--- src/rtl/accum_pkg.sv ---
// Shared definitions for the accumulate stage: FSM encodings and width helpers.
// The upstream register stage sizes itself with the same clog2.
package accum_pkg;

   typedef enum logic [1:0] {
      ST_IDLE = 2'd0,
      ST_ACC  = 2'd1,
      ST_HOLD = 2'd2
   } state_t;

   function automatic int clog2(input int v);
      int r;
      r = 0;
      while ((1 << r) < v) r++;
      return r;
   endfunction

   function automatic int cnt_width(input int cnt);
      return (clog2(cnt) < 1) ? 1 : clog2(cnt);
   endfunction

   // At least one guard bit so CNT=1 still yields a width above N.
   function automatic int sum_width(input int n, input int cnt);
      return n + cnt_width(cnt);
   endfunction

endpackage

--- src/rtl/burst_counter.sv ---
// Counts accepted samples within a burst; last flags the final sample slot.
module burst_counter #(
   parameter int CW  = 2,
   parameter int CNT = 4
) (
   input  logic clk,
   input  logic clr_n,
   input  logic clear,
   input  logic inc,
   output logic last
);

   localparam logic [CW-1:0] LAST_IDX = CW'(CNT - 1);

   logic [CW-1:0] r_count;

   always_ff @(posedge clk) begin
      if (!clr_n) begin
         r_count <= '0;
      end else if (clear || (inc && last)) begin
         r_count <= '0;
      end else if (inc) begin
         r_count <= r_count + CW'(1);
      end
   end

   assign last = (r_count == LAST_IDX);

endmodule

--- src/rtl/accum_stage.sv ---
// Accumulates bursts of CNT samples from the upstream register stage and
// presents the widened total through a valid/ready handshake.
module accum_stage
   import accum_pkg::*;
#(
   parameter  int N   = 4,
   parameter  int CNT = 4,
   localparam int CW  = cnt_width(CNT),
   localparam int SW  = sum_width(N, CNT)
) (
   input  logic          clk,
   input  logic          clr_n,
   input  logic          start,
   input  logic          in_valid,
   input  logic [N-1:0]  q_in,
   output logic          in_ready,
   output logic          busy,
   output logic [SW-1:0] sum,
   output logic          out_valid,
   input  logic          out_ready
);

   state_t        r_state;
   state_t        w_next;
   logic [SW-1:0] r_acc;
   logic [SW-1:0] r_sum;
   logic          r_out_valid;

   logic          w_take;
   logic          w_hs;
   logic          w_clear;
   logic          w_last;
   logic [SW-1:0] w_acc_nxt;

   assign w_take    = in_valid && (r_state == ST_ACC);
   assign w_hs      = r_out_valid && out_ready;
   assign w_acc_nxt = r_acc + SW'(q_in);

   burst_counter #(
      .CW  (CW),
      .CNT (CNT)
   ) u_cnt (
      .clk   (clk),
      .clr_n (clr_n),
      .clear (w_clear),
      .inc   (w_take),
      .last  (w_last)
   );

   always_comb begin
      w_next  = r_state;
      w_clear = 1'b0;
      case (r_state)
         ST_IDLE: begin
            if (start) begin
               w_next  = ST_ACC;
               w_clear = 1'b1;
            end
         end
         ST_ACC: begin
            if (w_take && w_last) w_next = ST_HOLD;
         end
         ST_HOLD: begin
            // A handshake with start held restarts without an idle gap.
            if (w_hs) begin
               if (start) begin
                  w_next  = ST_ACC;
                  w_clear = 1'b1;
               end else begin
                  w_next  = ST_IDLE;
               end
            end
         end
         default: w_next = ST_IDLE;
      endcase
   end

   always_ff @(posedge clk) begin
      if (!clr_n) begin
         r_state     <= ST_IDLE;
         r_acc       <= '0;
         r_sum       <= '0;
         r_out_valid <= 1'b0;
      end else begin
         r_state <= w_next;
         if (w_take) begin
            if (w_last) begin
               r_sum       <= w_acc_nxt;
               r_out_valid <= 1'b1;
               r_acc       <= '0;
            end else begin
               r_acc <= w_acc_nxt;
            end
         end
         if (w_hs)    r_out_valid <= 1'b0;
         if (w_clear) r_acc       <= '0;
      end
   end

   assign in_ready  = (r_state == ST_ACC);
   assign busy      = (r_state == ST_ACC) || (r_state == ST_HOLD);
   assign sum       = r_sum;
   assign out_valid = r_out_valid;

endmodule

--- config.mk ---
export PLATFORM = asap7
export DESIGN_NAME = accum_stage
export DESIGN_NICKNAME = d
export VERILOG_FILES = /design/src/rtl/accum_pkg.sv /design/src/rtl/burst_counter.sv /design/src/rtl/accum_stage.sv
export SDC_FILE = /design/constraint.sdc
export NUM_CORES = 1
export LEC_CHECK = 0
export BUFFER_PORTS_ARGS = -buffer_cell BUFx2_ASAP7_75t_R
export CORE_ASPECT_RATIO = 1.25
export CORE_MARGIN = 1
export CORE_UTILIZATION = 45
export CORNER = BC
export CTS_BUF_LIST = BUFx8_ASAP7_75t_R BUFx16f_ASAP7_75t_R
export DETAILED_ROUTE_END_ITERATION = 16
export PLACE_DENSITY = 0.7
export SYNTH_ARGS = -nofsm -noshare
export SYNTH_HDL_FRONTEND = slang
export SYNTH_SLANG_ARGS = --single-unit
--- constraint.sdc ---
# times in ps, capacitances in fF
create_clock -name clk -period 410 [get_ports clk]
set_clock_uncertainty 20 [all_clocks]
set_input_delay 41 -clock clk [delete_from_list [all_inputs] [get_ports clk]]
set_output_delay 41 -clock clk [all_outputs]
set_load 0.5 [all_outputs]
==> results of run 1 <==
==> report_power, final <==
group | leakage [nW] | switching [W] | internal, W
logic | 8.20 | 0.00000991 | 0.00000981
registers | 2.80 | 0.00000145 | 0.0000640
clock network | 0.473 | 0.0000208 | 0.0000337
total | 11.5 | 0.0000321 | 0.000108
==> layout make-up <==
type                            count  area share
Multi-Input combinational cell     82       0.492
Sequential cell                    17       0.278
Tap cell                           46      0.0753
Timing Repair Buffer               17      0.0696
Inverter                           20      0.0524
Clock buffer                        3      0.0295
Clock inverter                      1     0.00246
==> worst min path at each step <==
| stage | end | cells past startpoint | startpoint |
|---|---|---|---|
| 6_report | sum[0]$_SDFFE_PN0P_ | 2 | clr_n |
| 2_1_floorplan | r_state[1]$_SDFFE_PN0P_ | 2 | clr_n |
| 4_1_cts | sum[0]$_SDFFE_PN0P_ | 2 | clr_n |
| 5_1_grt | sum[0]$_SDFFE_PN0P_ | 2 | clr_n |
| 3_3_place_gp | sum[0]$_SDFFE_PN0P_ | 2 | sum[0]$_SDFFE_PN0P_ |
| 3_5_place_dp | sum[0]$_SDFFE_PN0P_ | 2 | sum[0]$_SDFFE_PN0P_ |
==> cells in the final DEF (no fill, tap or decap), types with 2 or more instances in the layout <==
cell type and count:
INVx1 19, BUFx2 17, DFFHQNx1 17, OA21x2 12, AND3x1 11, AND2x2 8, NAND2x1 5, OR3x1 5
OA211x2 5, AO21x1 5, AND4x1 5, NOR2x1 4, XNOR2x2 3, BUFx8 3, XOR2x2 2, OR2x2 2
OR4x1 2, OAI21x1 2
==> kinds of logic (layout without fill, tap and decap cells) <==
logic type / Yosys count / count (layout) / share of synthesized area
adder cells (fa/ha/maj): 1 / 1 / 0.0136
buffers and inverters: 24 / 41 / 0.0846
XOR/XNOR: 6 / 6 / 0.0652
AO/OA/AOI/OAI: 31 / 31 / 0.235
flip-flops: 17 / 17 / 0.331
AND/OR/NAND/NOR: 44 / 44 / 0.270
==> metal layers <==
| metal | vias up | routed length, um |
|---|---|---|
| M7 | - | 0 |
| M6 | 0 | 0 |
| M5 | 0 | 7 |
| M4 | 13 | 22 |
| M3 | 55 | 128 |
| M2 | 591 | 97 |
| M1 | 454 | - |
==> registers in the layout, summed over array words and instances (netlist names) <==
signal and flops:
out_valid 1, r_acc 6, r_state 2, sum 6
u_cnt.r_count 2
==> worst reg2reg max path: stages (launching register included) <==
cell and delay, ps:
DFFHQNx1 46, INVx2 11, AND3x1 36, AND3x1 42
AND5x1 35, OR4x1 12
==> stage by stage <==
| step | hold WS [ps] | std cells | power [W] | instance area (um2) |
|---|---|---|---|---|
| after floorplan | 26.0 | 123 | 0.0000829 | 15.0 |
| after global placement | 32.9 | 182 | 0.0000868 | 17.2 |
| after detailed placement | 33.4 | 182 | 0.0000870 | 17.2 |
| after CTS | 12.2 | 186 | 0.000140 | 17.8 |
| after global routing | 13.9 | 186 | 0.000143 | 17.8 |
| final | 12.5 | 186 | 0.000140 | 17.8 |
==> flow_summary.ini, run 1 <==
[status]
status = completed

[placement]
hpwl_um = 200
dp_slack_ps = 192
gp_congestion = 0.483
numPortBuffers = 17

[clocking]
post_cts_resized = 0
cts_made_buffers = 3
cts-root-buf = BUFx8
clkTransAtPathRegs_ps = 11
cts_tree = done
clk-insertion-delay-late_ps = 33
cts.sinks = 17
cts_max_level = 1
ctsHoldBuffers = 0
clockBufferDepth = 2
cts_setup_buffers = 0

[yosys]
yosysTopAreaCell = DFFHQNx1
post-synth-top-count-cell = INVx1
syn_nets = 133
syn_inst = 123
avgSynthCellArea_um2 = 0.122
yosys_warnings = 1
seq_area_frac_synth = 0.331
ys_top_cells_by_area = DFFHQNx1, OA21x2, AND3x1
synth_area_um2 = 15.0
async_flop_share = 0
synth_commonest_cells = INVx1, DFFHQNx1, OA21x2
ys_seq_elements = 17
netlist.area_leader.share = 0.331
synth.distinct_cells = 31
ys.flop_type = DFFHQNx1

[cells_and_area]
multi_input_area_um2 = 8.76
areaGrowthSynthToFinish_pct = 18.8
drive_above_1_share = 0.400
diodes = 0
finalCoreUtilization = 0.559
regArea_um2 = 4.96
finalNetCount = 151
fillers = 185

[critical_path]
cp-start-kind = register
worstSetupEndpointType = register
worstReg2RegStart = r_state[0]$_SDFFE_PN0P_
cp-startpoint = r_state[0]$_SDFFE_PN0P_
crit_path_end = sum[5]$_SDFFE_PN0P_
cp_num_buf_inv = 1
cpPeakStageDelay_ps = 46
crit_family = simple AND/OR/NAND/NOR gates
cp_slowest_cell = DFFHQNx1
critPathKind = register to register
r2r_end = sum[5]$_SDFFE_PN0P_
regToRegSetupSlack_ps = 201
crit_required_ps = 416
worstPathArrival_ps = 215
path_cells = INVx2 > AND3x1 > AND3x1 > AND5x1 > OR4x1
reg2reg_depth = 5
cp_num_cells = 5
crit_top_cell = AND3x1
critPathMaxFanout = 10

[global_routing]
use_m3 = 0.116
grt_max_degree = 13
first_global_vias = 1103
grt_util_m2 = 0.119
grt_pass1_wl_um = 442
use_m4 = 0.0168
top_usage_layer = M2
track_usage = 0.0557
grt-ovfl-total = 0

[detailed_routing]
vias = 1113
first_pass_iters = 2
wl_um = 256
avgRoutedWirePerCell_um = 1.38
drt_iter0_drc = 32
postRouteAntennaNets = 0
vias_per_cell = 5.98
drc = 0

[sta]
fin_crit_ps = 209
fin_setup_tns_ps = 0
setup_viol_count_final = 0
layout_setup_ws_ps = 201
tightest_slew_ps = 53.0
finalCritPeriodShare = 0.510
rsz0062_at_grt = no
finalHoldViolCount = 0
clock.fmax_ghz = 4.78
slew_violations = 0
maxSlewHeadroom = 0.834

[floorplanning]
fp-row-count = 23
fp.coreArea_um2 = 31.9
start_util = 0.470
die_height_um = 8.45
fp.dieW_um = 7.16
ios = 18
dieArea_um2 = 60.5

[power]
peakVddDrop_uv = 4680
power_density_mw_per_mm2 = 7850
p_leak_nw = 11.5

[flow_run]
maxCapViolations = 0

[min_path]
hp-class = input pin to register
Power figures use the tool's default switching activity.
==> run 2: changes to the inputs <==
==> constraint.sdc (replaced) <==
# times in ps, capacitances in fF
create_clock -name clk -period 195 [get_ports clk]
set_clock_uncertainty 20 [all_clocks]
set_input_delay 19.5 -clock clk [delete_from_list [all_inputs] [get_ports clk]]
set_output_delay 19.5 -clock clk [all_outputs]
set_load 0.5 [all_outputs]
==> flow_summary.ini, run 2 (synthesis results as in run 1) <==
[power]
p_sw_w = 0.0000710
internal_power_w = 0.000231
p_leak_nw = 13.2
peakVddDrop_uv = 9430
power_frac_comb = 0.160
power_frac_seq = 0.453
power_density_mw_per_mm2 = 15800
swShare = 0.235
clockPowerShare = 0.387

[global_routing]
grt_pass1_wl_um = 456
track_usage = 0.0579
first_global_vias = 1137
grt-ovfl-total = 0
grt_max_degree = 13

[placement]
post-place-cells = 195
dp_slack_ps = 1.31
numPortBuffers = 17
gp_congestion = 0.508
placed_area_um2 = 18.4
hpwl_um = 211

[critical_path]
critPathMaxFanout = 4
worstPathArrival_ps = 196
cp-start-kind = register
cp_num_cells = 5
cpPeakStageDelay_ps = 43
cp_num_buf_inv = 0
path_cells = OA211x2 > OR4x1 > OAI21x1 > AND4x1 > OA31x2
crit_required_ps = 201
crit_family = compound AO/OA/AOI/OAI gates
worstSetupEndpointType = register
reg2reg_depth = 5
cp_slowest_cell = DFFHQNx2
critPathKind = register to register

[sta]
tightest_slew_ps = 45.3
rsz0062_at_grt = no
setup_viol_count_final = 0
clock.fmax_ghz = 5.26
layout_setup_ws_ps = 4.89
fin_crit_ps = 190
finalHoldViolCount = 0
maxSlewHeadroom = 0.858
slew_violations = 0
finalCritPeriodShare = 0.975

[min_path]
hp-class = input pin to register
hold_path_depth = 4

[detailed_routing]
wl_m4_um = 18
vias_per_cell = 5.74
drt_iter0_drc = 34
top_layer = M5
avgRoutedWirePerCell_um = 1.31
drc = 0
first_pass_iters = 2
postRouteAntennaNets = 0
vias = 1160
wl_um = 265
dr_wl_m3_um = 129
drt-m2-wl_um = 107

[floorplanning]
die_height_um = 8.45
start_util = 0.470
fp.coreArea_um2 = 31.9
fp.dieW_um = 7.16
fp-row-count = 23
dieArea_um2 = 60.5
ios = 18

[cells_and_area]
finalNetCount = 167
layoutNonFillerInstCount = 202
diodes = 0
final_cell_area_um2 = 19.2
drive_above_1_share = 0.474
final_common_cell = BUFx2
final_cell_mix = BUFx2, INVx1, DFFHQNx1
areaGrowthSynthToFinish_pct = 28.0

[clocking]
cts-root-buf = BUFx8
clk-insertion-delay-late_ps = 34
cts_setup_buffers = 0
cts_tree = done
post_cts_resized = 0
cts_max_level = 1
ctsHoldBuffers = 3
cts.sinks = 17
cts_made_buffers = 3
clockBufferDepth = 2
clkTransAtPathRegs_ps = 11

[status]
status = completed

[flow_run]
maxCapViolations = 0
## run 2: changes by cell type in the layout (fill, tap and decap cells not counted)
| cell | change |
|---|---|
| DFFHQNx2 | +1 |
| INVx2 | +1 |
| DFFHQNx1 | -1 |
| BUFx2 | +3 |
| BUFx3 | +13 |
| INVx1 | -1 |
## run 2: through the flow
stage / util / hold WS [ps] / TNS [ps] / total power (W)
floorplan: - / 4.49 / -22.6 / 0.000175
global placement: 0.578 / 26.0 / 0 / 0.000188
detailed placement: 0.578 / 26.7 / 0 / 0.000188
CTS: 0.602 / 2.46 / 0 / 0.000303
global route: 0.602 / 3.46 / 0 / 0.000309
finish: 0.602 / 2.04 / 0 / 0.000302
## run 2: final timing paths
| path | startpoint | end | slack, ps |
|---|---|---|---|
| setup / recovery | r_acc[1]$_SDFFE_PP0P_ | r_acc[5]$_SDFFE_PP0P_ | 5 |
| hold / removal | q_in[0] | sum[0]$_SDFFE_PN0P_ | 2 |
| setup reg to reg | r_acc[1]$_SDFFE_PP0P_ | r_acc[5]$_SDFFE_PP0P_ | 5 |
| hold reg to reg | sum[0]$_SDFFE_PN0P_ | sum[0]$_SDFFE_PN0P_ | 34 |
## run 2: worst min-delay path, stage by stage
cell and delay [ps]:
BUFx2 12, NAND2x1 9, AND3x1 12, OA21x2 16
## run 2: area by class of cell
cell class,instances,area (um2)
inverters,20,0.948
well taps,46,1.34
flip-flops and latches,17,4.97
multi-input cells,82,8.76
clock inverters,1,0.0437
fillers,174,12.7
clock buffers,3,0.525
repair buffers,33,2.60
## run 2: per-layer routing
layer	GRT usage	vias to the layer above
M6	0	0
M3	0.118	44
M7	0	-
M2	0.122	615
M5	0.0236	0
M4	0.0182	14
M1	-	487
## run 2: power groups by stage
| stage | sequential, W | combinational, W | clock (W) |
|---|---|---|---|
| after floorplan | 0.000141 | 0.0000336 | 0 |
| after global placement | 0.000141 | 0.0000471 | 0 |
| after detailed placement | 0.000141 | 0.0000473 | 0 |
| after CTS | 0.000137 | 0.0000488 | 0.000117 |
| after global routing | 0.000137 | 0.0000508 | 0.000121 |
| final | 0.000137 | 0.0000485 | 0.000117 |
==> run 3: changes to the inputs <==
--- a/config.mk
+++ b/config.mk
@@ -5,14 +5,15 @@
 export SDC_FILE = /design/constraint.sdc
 export NUM_CORES = 1
 export LEC_CHECK = 0
+export ABC_AREA = 1
 export BUFFER_PORTS_ARGS = -buffer_cell BUFx2_ASAP7_75t_R
 export CORE_ASPECT_RATIO = 1.25
 export CORE_MARGIN = 1
-export CORE_UTILIZATION = 45
+export CORE_UTILIZATION = 30
 export CORNER = BC
 export CTS_BUF_LIST = BUFx8_ASAP7_75t_R BUFx16f_ASAP7_75t_R
 export DETAILED_ROUTE_END_ITERATION = 16
-export PLACE_DENSITY = 0.7
+export PLACE_DENSITY = 0.52
 export SYNTH_ARGS = -nofsm -noshare
 export SYNTH_HDL_FRONTEND = slang
 export SYNTH_SLANG_ARGS = --single-unit
==> flow_summary.ini, run 3 <==
[power]
finalPower_w = 0.000300
clockPowerShare = 0.385
internal_power_w = 0.000228
power_frac_seq = 0.458
power_density_mw_per_mm2 = 15200
p_leak_nw = 12.5
power_frac_comb = 0.157
swShare = 0.242
peakVddDrop_uv = 2710
p_sw_w = 0.0000726

[sta]
finalHoldViolCount = 0
fin_crit_ps = 184
clock.fmax_ghz = 5.45
setup_viol_count_final = 0
finalCritPeriodShare = 0.941
maxSlewHeadroom = 0.817
holdWs_ps = 1.44
slew_violations = 0
rsz0062_at_grt = no
fin_setup_tns_ps = 0
tightest_slew_ps = 58.5

[detailed_routing]
drt_iter0_drc = 7
wl_um = 275
drc = 0
vias_per_cell = 4.84
vias = 1069
avgRoutedWirePerCell_um = 1.24
postRouteAntennaNets = 0
first_pass_iters = 2

[floorplanning]
fp-row-count = 29
die_height_um = 10.1
ios = 18
dieArea_um2 = 86.1
fp.dieW_um = 8.50
start_util = 0.315
fp.coreArea_um2 = 50.3

[critical_path]
worstPathArrival_ps = 189
critPathKind = register to register
crit_required_ps = 201
cp-startpoint = r_acc[1]$_SDFFE_PP0P_
path_cells = INVx1 > NAND2x1 > OAI21x1 > NOR2x1 > NAND2x1 > AOI21x1 > NOR2x1 > AOI21x1
reg2reg_depth = 8
critPathMaxFanout = 7
worstReg2RegStart = r_acc[1]$_SDFFE_PP0P_
cpPeakStageDelay_ps = 60
worstSetupEndpointType = register
cp-start-kind = register
cp_slowest_cell = DFFHQNx1

[global_routing]
grt_pass1_wl_um = 481
first_global_vias = 1151
grt_max_degree = 10
track_usage = 0.0450
grt-ovfl-total = 0

[min_path]
hp-class = input pin to register
min_from = in_valid
hold_path_depth = 4

[cells_and_area]
final_cell_mix = INVx1, NOR2x1, BUFx2
diodes = 0
final_common_cell = INVx1
layoutNonFillerInstCount = 221
areaGrowthSynthToFinish_pct = 24.9
fillers = 261
finalNetCount = 174
drive_above_1_share = 0.350

[yosys]
avgSynthCellArea_um2 = 0.118
syn_inst = 135
yosys_warnings = 1
synth.distinct_cells = 23
ys.flop_type = DFFHQNx1
synth_commonest_cells = INVx1, NOR2x1, DFFHQNx1
seq_area_frac_synth = 0.313
ys_seq_elements = 17
syn_nets = 145
synth_area_um2 = 15.9
async_flop_share = 0
yosysTopAreaCell = DFFHQNx1
netlist.area_leader.share = 0.313
ys_top_cells_by_area = DFFHQNx1, NOR2x1, AOI21x1
post-synth-top-count-cell = INVx1

[clocking]
clockBufferDepth = 2
cts_made_buffers = 3
clkTransAtPathRegs_ps = 11
clk-insertion-delay-late_ps = 34
cts-root-buf = BUFx8
cts_tree = done
cts_max_level = 1
post_cts_resized = 0
cts.sinks = 17

[placement]
numPortBuffers = 17
post-place-cells = 214
gp_congestion = 0.505
hpwl_um = 232

[flow_run]
maxCapViolations = 0

[status]
status = completed
==> run 3: cells by family (layout without fill, tap and decap cells) <==
group                      count (synthesis)  count (layout)  synth area share
and+or+nand+nor                           43              43             0.253
buffers and inverters                     31              59             0.108
xor gates and xnor gates                   6               6            0.0607
adders and majority gates                  1               1            0.0129
AOI/OAI and AO/OA                         37              37             0.253
DFF                                       17              17             0.313
==> run 3: worst max-delay path: cells and delay by family, from the launching register on <==
family	cells	cell delay [ps]
DFF	1	60
and+or+nand+nor	4	46
AOI/OAI and AO/OA	3	32
buffers and inverters	1	16
==> run 3: per-layer routing <==
metal	part of all wire	routed length, um	GRT usage	vias up
M1	-	-	-	474
M2	0.39	107	0.0866	555
M3	0.52	142	0.0948	27
M4	0.051	14	0.0165	13
M5	0.040	11	0.0209	0
M6	0	0	0	0
M7	0	0	0	-
==> run 3: layout make-up <==
cell class	count	area (um2)	area share
flip-flops and latches	17	4.96	0.250
well taps	58	1.69	0.0854
clock buffers	3	0.525	0.0265
repair buffers	26	1.98	0.100
clock inverters	1	0.0437	0.00221
multi-input cells	87	9.19	0.464
inverters	29	1.43	0.0721
==> run 3: worst paths after layout <==
path / end / slack, ps
setup / recovery: sum[4]$_SDFFE_PN0P_ / 11
hold reg to reg: sum[3]$_SDFFE_PN0P_ / 26
hold / removal: r_acc[3]$_SDFFE_PP0P_ / 1
setup reg to reg: sum[4]$_SDFFE_PN0P_ / 11
==> run 3: repair_timing <==
action                                  4_1_cts  5_1_grt
hold endpoints to repair                      9        0
endpoints found under the setup margin        0        0
hold buffers                                  3        0
setup buffers                                 0        0
==> run 3: metrics by stage <==
stage	utilization	instance area (um2)	setup slack, ps
CTS	0.394	19.8	11.5
finish	0.394	19.8	11.5
floorplan	-	15.9	10.9
global placement	0.378	19.0	9.90
global route	0.394	19.8	6.08
detailed placement	0.378	19.0	7.72
==> run 3: power groups by stage <==
stage	clock network [W]	registers [W]	logic, W
6_report	0.000116	0.000138	0.0000471
5_1_grt	0.000122	0.000138	0.0000495
3_3_place_gp	0	0.000142	0.0000461
2_1_floorplan	0	0.000141	0.0000341
4_1_cts	0.000117	0.000138	0.0000477
3_5_place_dp	0	0.000142	0.0000461
